$ cat src/rtl/leb128_pkg.sv
// Shared LEB128 constants and sizing helpers for the stream decoder and the
// combinational window unpackers.
package leb128_pkg;

  localparam int GLUE_BIT = 7;
  localparam int SIGN_BIT = 6;

  function automatic int leb128_max_bytes(input int width);
    return (width + 6) / 7;
  endfunction

  function automatic int leb128_len_width(input int width);
    return $clog2(leb128_max_bytes(width) + 1);
  endfunction

endpackage

$ cat src/rtl/leb128_finalise.sv
// Merges the terminating byte into the accumulator, applies sign/zero fill and
// flags malformed final bytes. Purely combinational.
module leb128_finalise
  import leb128_pkg::*;
#(
  parameter int WIDTH = 32,
  parameter int SIGNED = 1,
  localparam int MAX_BYTES = leb128_max_bytes(WIDTH),
  localparam int LW = leb128_len_width(WIDTH)
) (
  input  logic [WIDTH-1:0] acc,
  input  logic [7:0]       term_byte,
  input  logic [LW-1:0]    cnt,
  output logic [WIDTH-1:0] value,
  output logic             err
);

  localparam int FULL = 7 * MAX_BYTES;

  logic [FULL-1:0] wide;

  always_comb begin
    int top;
    wide  = FULL'(acc) | (FULL'(term_byte[6:0]) << (7 * int'(cnt)));
    top   = 7 * (int'(cnt) + 1);
    value = wide[WIDTH-1:0];
    for (int i = 0; i < WIDTH; i++)
      if (SIGNED != 0 && i >= top) value[i] = term_byte[SIGN_BIT];
    err = 1'b0;
    // Only the last permitted byte can carry bits beyond WIDTH.
    if (int'(cnt) == MAX_BYTES - 1) begin
      err = term_byte[GLUE_BIT];
      for (int i = WIDTH; i < FULL; i++)
        if (wide[i] != ((SIGNED != 0) ? value[WIDTH-1] : 1'b0)) err = 1'b1;
    end
  end

endmodule

$ cat src/rtl/leb128_stream_decoder.sv
// Byte-serial LEB128 decoder: accumulates one byte per cycle and presents the
// decoded value on a registered valid/ready output.
module leb128_stream_decoder
  import leb128_pkg::*;
#(
  parameter int WIDTH = 32,
  parameter int SIGNED = 1,
  localparam int MAX_BYTES = leb128_max_bytes(WIDTH),
  localparam int LW = leb128_len_width(WIDTH)
) (
  input  logic             clk,
  input  logic             rst,
  input  logic [7:0]       in_data,
  input  logic             in_valid,
  output logic             in_ready,
  output logic [WIDTH-1:0] out_data,
  output logic [LW-1:0]    out_len,
  output logic             out_err,
  output logic             out_valid,
  input  logic             out_ready
);

  localparam int FULL = 7 * MAX_BYTES;

  logic [WIDTH-1:0] acc;
  logic [LW-1:0]    cnt;
  logic [WIDTH-1:0] fin_value;
  logic             fin_err;
  logic             accept;
  logic             last;
  logic [FULL-1:0]  shifted;

  // A stalled output blocks input so no partial value can advance past it.
  assign in_ready = !(out_valid && !out_ready);
  assign accept   = in_valid && in_ready;
  assign last     = !in_data[GLUE_BIT] || (cnt == LW'(MAX_BYTES - 1));
  assign shifted  = FULL'(in_data[6:0]) << (7 * int'(cnt));

  leb128_finalise #(.WIDTH(WIDTH), .SIGNED(SIGNED)) u_finalise (
    .acc       (acc),
    .term_byte (in_data),
    .cnt       (cnt),
    .value     (fin_value),
    .err       (fin_err)
  );

  always_ff @(posedge clk or posedge rst) begin
    if (rst) begin
      acc       <= '0;
      cnt       <= '0;
      out_data  <= '0;
      out_len   <= '0;
      out_err   <= 1'b0;
      out_valid <= 1'b0;
    end else begin
      if (out_valid && out_ready) out_valid <= 1'b0;
      if (accept) begin
        if (last) begin
          acc       <= '0;
          cnt       <= '0;
          out_data  <= fin_value;
          out_len   <= cnt + LW'(1);
          out_err   <= fin_err;
          out_valid <= 1'b1;
        end else begin
          acc <= acc | shifted[WIDTH-1:0];
          cnt <= cnt + LW'(1);
        end
      end
    end
  end

endmodule

$ cat config.mk
export PLATFORM = ihp-sg13g2
export DESIGN_NAME = leb128_stream_decoder
export DESIGN_NICKNAME = d
export VERILOG_FILES = /design/src/rtl/leb128_pkg.sv /design/src/rtl/leb128_finalise.sv /design/src/rtl/leb128_stream_decoder.sv
export SDC_FILE = /design/constraint.sdc
export NUM_CORES = 1
export LEC_CHECK = 0
export ABC_AREA = 1
export BUFFER_PORTS_ARGS = -buffer_cell sg13g2_buf_2
export CORE_ASPECT_RATIO = 2
export CORE_MARGIN = 24
export CORE_UTILIZATION = 40
export CTS_CLUSTER_DIAMETER = 50
export DETAILED_ROUTE_END_ITERATION = 10
export GPL_TIMING_DRIVEN = 0
export MAX_ROUTING_LAYER = Metal4
export PLACE_DENSITY = 0.67
export RECOVER_POWER = 25
export REMOVE_ABC_BUFFERS = 1
export SETUP_SLACK_MARGIN = 0.05
export SYNTH_ARGS = -nofsm -noshare
export SYNTH_HDL_FRONTEND = slang
export SYNTH_SLANG_ARGS = --single-unit
$ cat constraint.sdc
create_clock -name clk -period 5.1 [get_ports clk]
set_input_delay 0.765 -clock clk [delete_from_list [all_inputs] [get_ports clk]]
set_output_delay 0.765 -clock clk [all_outputs]
set_load 0.005 [all_outputs]
# Yosys cells after proc, flatten, opt, wreduce, memory -nomap -nowiden
# Cells that the tools add are included.
# classes
order_cmp	32
add_sub_neg	2
shifts	1
eq_ne	5
reduce_logical	8
muxes	41
multipliers	2
bitwise	2
# op_table
operator	n
$ge 6x32->1 const A	16
$ge 5x32->1 const A	8
$ge 4x32->1 const A	4
$ge 3x32->1 const A	2
$mux 1	39
$or 32x35->35	1
$shl 7x32->35	1
$ge 1x32->1 const A	1
$ge 2x32->1 const A	1
$mul 4x32->32 const A	1
$mux 32	1
$or 32x32->32	1
$eq 3x3->1 const B	2
$mul 3x3->6 const A	1
$add 3x1->4 const B	1
$add 3x1->3 const B	1
$logic_and 1x1->1	3
$logic_not 1->1	3
$mux 3	1
$ne 1x1->1	3
$reduce_and 2->1	1
$logic_or 1x1->1	1
# word_totals
regBits	72
output_inout_bits	38

# Logic depth before layout (Yosys ltp)
# Gate-level depths: netlist of the first run.
# logic_depth
ltp_word	9
ltp_mapped	10
mapped_depth_nobuf	8

# Hierarchy
# Synthesis of the first run repeated with hierarchy kept, for this count alone.
# hier_totals
cells_unflattened	435
hier_area_um2	6568.1
# modules_own_cells
mod	n_inst	area_each_um2	seq_area_each_um2	cells_each
leb128_stream_decoder	1	5680.9	3527.2	332
leb128_finalise	1	887.2	0.0	103

# Least setup slack after synthesis of the first run
# Ideal clock, no wire load.
# synth_path
path_kind	input port to output port
startpoint	in out_ready
endpoint	out in_ready
t_required_ns	4.335
cell_stages	2
slack_ns	3.479
t_arrival_ns	0.856
n_path_buf	0
cell_sequence	inv_1 nand2_1
# synth_via
elab_chain_cells	3
# synth_lines
item	line	rtl
start, declared	leb128_stream_decoder.sv:20	input logic out_ready
$logic_not 1->1	leb128_stream_decoder.sv:34	assign in_ready = !(out_valid && !out_ready);
$logic_and 1x1->1	leb128_stream_decoder.sv:34	
$logic_not 1->1	leb128_stream_decoder.sv:34	
end, declared	leb128_stream_decoder.sv:15	output logic in_ready,
# No other way between the ends.

# Worst setup path after layout of the first run
# layout_path
startpoint	in out_ready
endpoint	reg out_data[2]
# layout_via
elab_chain_cells	5
# layout_lines
item	line	rtl
$logic_not 1->1	leb128_stream_decoder.sv:34	
$logic_and 1x1->1	leb128_stream_decoder.sv:34	
$logic_not 1->1	leb128_stream_decoder.sv:34	
$logic_and 1x1->1	leb128_stream_decoder.sv:35	assign accept = in_valid && in_ready;
$reduce_and 2->1 (no source line)	n/a	
end signal, assigned	leb128_stream_decoder.sv:61	out_data <= fin_value;
end, declared	leb128_stream_decoder.sv:16	output logic [WIDTH-1:0] out_data,
# No other way between the ends.
# A chain may end at the register's enable or synchronous reset.

==> impl_results.md, run 1 <==
- Syn_area_per_cell: 17.0 um2
- Core area: 0.0143 mm2
- Post-detail-place hpwl: 8.88 mm
- Initial antenna violation count: 0
- Gpl congestion: ~0.64
- Worst-path clk slew: 0.03 ns
- Worst path cell trace: buf_2 > inv_1 > nand2_1 > nand2_1 > inv_2 > buf_1 > nand2_2 > buf_1 > inv_8 > buf_1 > buf_1 > buf_1 > o21ai_1 > o21ai_1
- Setup crit start kind: input port
- H-tree depth: 4
- PostCTS Resize Cnt: 0
- First-pass GRT wire length: 18.1 mm
- Number of routed nets with antenna violations: 0
- 1st-iter DRT viols: 106
- Worst path top cell family by delay: buffers and inverters
- Setup WS pre-CTS: about 2.6 ns
- Critical path's largest stage delay: 0.22 ns
- Tmin final: 2.19 ns
- Die width: 134 um
- Leakage: 485 nW
- Crit Path Max Fanout: 8
- Peak Freq: 0.456 GHz
- #FFs+latches synth: between 70 and 80
- Commonest non-fill, non-tap cells in the layout: dfrbpq_1 (72), nor2_1 (64), inv_1 (62)
- Max cap viols: 0
- Power per cell area: between 200 and 300 mW/mm2
- Max-fanout violation count: 1
- Req. time, crit path: 5.26 ns
- Worst Slack Setup Final: approximately 2.9 ns
- CP bufs+invs: 9
- Max VDD drop: 1.13 mV
- Clock sink count: slightly above 70
- Routed wire length: 11.5 mm
- Starting Density: 41.6%
- Root Driver: buf_8
- Period utilization: between 40% and 50%
- CTS tree: built
- Failing checks: fanout limit
- Worst min path class: reg -> reg
- Worst relative slew slack: 88.5%
- Final setup violation count: 0
- Worst slew pin tran: 0.287 ns
- Crit path kind: in -> reg
- Post-Syn Area: 0.00594 mm2
- Die Y: 220 um
- Synthesized instance count: approximately 350
- Area grow syn2layout: 20.6%
- Status: finished, violations left
- PortBufs: 49
- Setup Skew: roughly 0.0083 ns
- FP Rows: 44
- Netlist cell types: 24
- Yosys warnings: 1
- Commonest non-fill, non-tap cell in the layout: dfrbpq_1
- Worst EP arrival: 2.36 ns
- Share of cells above drive strength 1: 14.1%
- Total I/O pin count: 50
- Most frequent CP cell: buf_1
- CTS buffer count: 17
- Full die area: 0.0296 mm2
- Max Buffers Root-to-Sink: 2
- Inserted Diodes: 0
- DR vias/cell: 5.89
- Setup TNS: 0 ns
- DRC Markers: 0
- Total global-route track usage: 7.89%
- Setup Buffers After CTS: 0
- N_taps: 0
- Largest net degree at the start of global routing: 17
- Number of global-route vias before repair: 2789
- Fill count: roughly 840
- Hold_buf cts: 0
- Post-synthesis sequential area ratio: 59.4%
- Final Hold Vio Count: 0
- Gr ovfl total: 0
- CP max-delay cell: buf_1
- Wire length per cell: 26.0 um
- Unrepaired setup endpoints after global routing: false
- Layout Nets: 447
- DR pass1 iterations: 4
- Final Slew Violations: 0
- Vias: approximately 2600
- CP endpoint kind: flop
- Clock latency on the worst-skew pair: ~0.30 ns
-- logic make-up (layout without fill, tap and decap cells) --
| kind of cell | after synthesis | in the layout | share of synthesized area [%] |
|---|---|---|---|
| buffers and inverters | 70 | 162 | 9.11 |
| multiplexers | 10 | 10 | 3.06 |
| AO/OA/AOI/OAI | 90 | 90 | 14.5 |
| XOR/XNOR | 1 | 1 | 0.244 |
| AND/OR/NAND/NOR | 106 | 106 | 13.7 |
| flip-flops | 72 | 72 | 59.4 |
-- layout make-up --
| class | instances | area [um2] | area share (%) |
|---|---|---|---|
| inverters | 56 | 319 | 4.46 |
| repair buffers | 81 | 653 | 9.12 |
| clock buffers | 17 | 749 | 10.5 |
| flip-flops and latches | 72 | 3530 | 49.2 |
| multi-input cells | 207 | 1870 | 26.1 |
| clock inverters | 8 | 43.5 | 0.608 |
-- flip-flops by register name (all words and copies together) (netlist names) --
name       cells
acc           32
out_err        1
out_valid      1
out_data      32
cnt            3
out_len        3
-- cell usage after synthesis --
library cell  count  area share [%]
dfrbpq_1         72              59
mux2_1           10             3.1
xnor2_1           1            0.24
nand3_1           8             1.2
a21oi_2           1            0.24
inv_8             1            0.31
inv_2             1            0.12
nand2b_1          1            0.15
nor2_1           64             7.8
buf_8             2            0.79
a21oi_1          27             4.1
nor2_2            3            0.55
a22oi_1          18             3.3
nand2_1          24             2.9
buf_2             3            0.46
inv_1            54             5.0
buf_4             6             1.5
nand2_2           3            0.55
buf_16            1            0.76
buf_1             2            0.24
nor3_1            2            0.31
o21ai_1          42             6.4
a21o_1            2            0.43
and2_1            1            0.15
-- power by group --
group / switching, W / internal [W]
clock network: 0.000189 / 0.000473
logic: 0.000148 / 0.000114
registers: 0.0000460 / 0.000954
-- stage by stage --
stage                     power (W)  area, um2  hold slack, ns  util (%)  std cells
final                       0.00192       7160           0.280      50.1        441
after global routing        0.00202       7160           0.294      50.1        441
after CTS                   0.00196       7190           0.282      50.3        441
after detailed placement    0.00129       6390           0.274      44.7        416
after global placement      0.00127       6160           0.272      43.1        384
after floorplan             0.00114       5720           0.262         -        335
-- metal layers --
layer	track usage, %	vias up	routed length (um)
Metal5	-	-	0
Metal4	0.823	0	682
Metal3	8.16	53	4780
Metal2	14.6	1176	6000
Metal1	-	1368	-
-- tightest hold or removal path: stages (launching register included) --
cell and delay, ns:
dfrbpq_1 0.17, a21oi_1 0.04, nor2_1 0.03
-- final timing paths --
| check | to | start | cells after the start | slack (ns) |
|---|---|---|---|---|
| max | out_data[2]$_DFFE_PP0P_ | out_ready | 14 | 2.91 |
| min | acc[24]$_DFFE_PP0P_ | acc[24]$_DFFE_PP0P_ | 2 | 0.28 |
| max reg2reg | out_data[2]$_DFFE_PP0P_ | out_valid$_DFF_PP0_ | 12 | 3.27 |
| min reg2reg | acc[24]$_DFFE_PP0P_ | acc[24]$_DFFE_PP0P_ | 2 | 0.28 |
| max in group asynchronous | acc[21]$_DFFE_PP0P_ | rst | 5 | 3.57 |
| min in group asynchronous | out_len[2]$_DFFE_PP0P_ | rst | 3 | 0.86 |
(Power assumes the default switching activity.)
==> inputs of run 2 (changes only) <==
ABC_AREA = 0   (was 1)
PLACE_DENSITY = 0.66   (was 0.67)
clock period = 2.05 ns   (was 5.1 ns; I/O delays follow)
==> impl_results.md, run 2 <==
- Status: finished, violations left
- Failing checks: fanout limit
- Max-fanout violation count: 1
- Area grow syn2layout: 22.2%
- Crit path kind: reg -> reg
- Final setup violation count: 0
- Setup Skew: 0.00641 ns
- Yosys warnings: 1
- Worst path depth: 10
- Layout Nets: ~430
- Max Buffers Root-to-Sink: 2
- H-tree depth: 4
- Leading area contributor after synthesis: dfrbpq_1
- CP bufs+invs: 6
- Power per cell area: 677 mW/mm2
- Register Area: 0.00353 mm2
- Post-Syn Area: 0.00607 mm2
- CTS buffer count: 17
- FP Rows: 45
- Reg2reg setup slack: between 0.15 and 0.2 ns
- CP endpoint kind: flop
- Worst slew pin tran: 0.515 ns
- Synthesized instance count: 329
- Period utilization: 90.3%
- Final Hold Vio Count: 0
- Max cap viols: 0
- R2R cell count: 10
- XOR/XNOR Fraction of Synth Area: less than 1%
- Fill count: 844
- Die Y: 222 um
- Syn_area_per_cell: 18.4 um2
- 1st-iter DRT viols: about 210
- Largest regs: acc: 32 flops, out_data: 32 flops
- Area fraction in compound gates after synthesis: 12.9%
- Hold_buf cts: 0
- Clock sink count: 72
- Full die area: 0.0300 mm2
- CP max-delay cell: dfrbpq_1
- Worst path cell trace: buf_1 > nor2_2 > buf_1 > buf_1 > a21oi_2 > nor2_2 > buf_1 > buf_2 > buf_2 > mux2_1
- Core area: 0.0148 mm2
- Vias: 2807
- Total global-route track usage: 8.85%
- Worst EP arrival: 2.02 ns
- Post-synthesis simple-gate area fraction: 17.5%
- Number of global-route vias before repair: 2894
- Crit Path Max Fanout: 8
- Worst-path clk slew: 0.03 ns
- Peak Freq: approximately 0.54 GHz
- Gr ovfl total: 0
- Tmin final: roughly 1.9 ns
- Unrepaired setup endpoints after global routing: false
- PortBufs: 49
- Critical path's largest stage delay: approximately 0.22 ns
- Routed wire length: 13.3 mm
- Top cells by area, synth: dfrbpq_1 (58%), a21oi_1 (7.2%), mux2_1 (6.9%)
- Clock latency on the worst-skew pair: between 0.2 and 0.3 ns
- Design area: 0.00741 mm2
- Commonest non-fill, non-tap cell in the layout: dfrbpq_1
- DR pass1 iterations: 4
- Max VDD drop: 4.31 mV
- Number of routed nets with antenna violations: 0
- Initial antenna violation count: 0
- Worst relative slew slack: 79.5%
- Share of cells above drive strength 1: 14.1%
- Placed cell areas: ~0.0067 mm2
- Worst Hold Path Cells: 3
- Final Slew Violations: 0
- Largest family of logic cells by synthesized area: simple AND/OR/NAND/NOR gates
- Multiplexer share of the synthesized area: 6.88%
- Setup crit start kind: flop
- Post-synthesis sequential area ratio: between 50% and 60%
- Design Power: 0.00502 W
- Post-detail-place hpwl: 10.2 mm
- Leakage: 509 nW
- Most used DFF post-synth: dfrbpq_1
- Largest net degree at the start of global routing: 17
- DR vias/cell: 6.57
- Die width: around 140 um
- Top-area cell type share of the netlist area: ~58%
- Setup TNS: 0 ns
- Most frequent CP cell: buf_1
- Cell with the most instances after synthesis: dfrbpq_1
- Multi-input logic area: 0.00227 mm2
- Total I/O pin count: 50
- Worst min path class: in -> reg
- Worst path top cell family by delay: buffers and inverters
- N_taps: 0
- #FFs+latches synth: just over 70
- Commonest non-fill, non-tap cells in the layout: dfrbpq_1 (72), buf_1 (59), a21oi_1 (48)
- Root Driver: buf_8
- Starting Density: 41.0%
- DRC Markers: 0
- First-pass GRT wire length: 20.7 mm
- CTS tree: built
- Wire length per cell: 31.1 um
- Req. time, crit path: 2.22 ns
- Commonest cells in the netlist: dfrbpq_1 (72), a21oi_1 (48), nor2_1 (30)
- Gpl congestion: approximately 0.60
- Netlist cell types: 31
- Inserted Diodes: 0
-- run 2: cell types whose count changed in the layout (fill, tap and decap cells not counted), moves of 6 or more --
cell	change
nor2b_1	+14
nand2_1	-12
mux2_1	+13
nand2b_1	+7
or2_1	+8
o21ai_1	-34
a21o_1	+10
nor2_1	-34
inv_1	-35
and2_1	+6
nor3_1	+11
buf_1	+14
a22oi_1	-11
a21oi_1	+21
-- run 2: kinds of logic after synthesis --
family,count (synthesis)
simple gates,118
xor+xnor,1
mux,23
buf+inv,37
compound gates,78
flops,72
-- run 2: worst paths after layout --
check | from | endpoint
setup / recovery | cnt[1]$_DFFE_PP0P_ | out_data[5]$_DFFE_PP0P_
hold / removal | in_data[6] | acc[6]$_DFFE_PP0P_
setup reg to reg | cnt[1]$_DFFE_PP0P_ | out_data[5]$_DFFE_PP0P_
hold reg to reg | acc[28]$_DFFE_PP0P_ | acc[28]$_DFFE_PP0P_
max in group asynchronous | rst | out_data[13]$_DFFE_PP0P_
min in group asynchronous | rst | out_data[7]$_DFFE_PP0P_
-- run 2: final cells by class --
| class | instances | share of cell area [%] |
|---|---|---|
| Clock inverter | 8 | 0.587 |
| Inverter | 20 | 1.49 |
| Sequential cell | 72 | 47.6 |
| Clock buffer | 17 | 10.1 |
| Multi-Input combinational cell | 220 | 30.7 |
| Timing Repair Buffer | 90 | 9.57 |
-- run 2: timing repair --
| item | CTS | global route |
|---|---|---|
| setup endpoints to repair | 0 | 16 |
| setup buffers | 0 | 0 |
| resized for setup | 0 | 3 |
-- run 2: metal layers --
metal	wire [um]	track usage, %	up-vias
Metal1	-	-	1380
Metal2	7190	17.8	1316
Metal3	5160	8.29	111
Metal4	932	0.552	0
Metal5	0	-	-
-- run 2: through the flow --
stage | hold slack, ns | utilization (%) | std cells | worst slack (ns)
3_3_place_gp | 0.261 | 43.0 | 361 | -0.248
5_1_grt | 0.211 | 50.2 | 427 | 0.0551
6_report | 0.212 | 50.2 | 427 | 0.199
2_1_floorplan | 0.252 | - | 312 | 0.280
4_1_cts | 0.200 | 50.4 | 427 | 0.0730
3_5_place_dp | 0.263 | 45.0 | 402 | 0.0783
-- run 2: power breakdown --
group          switching, W  internal, W
combinational      0.000433     0.000379
clock              0.000485      0.00118
sequential         0.000122      0.00242
total               0.00104      0.00398
-- run 2: worst min-delay path: stages --
cell and delay (ns):
buf_2 0.07, nand3_1 0.04, a21oi_1 0.05
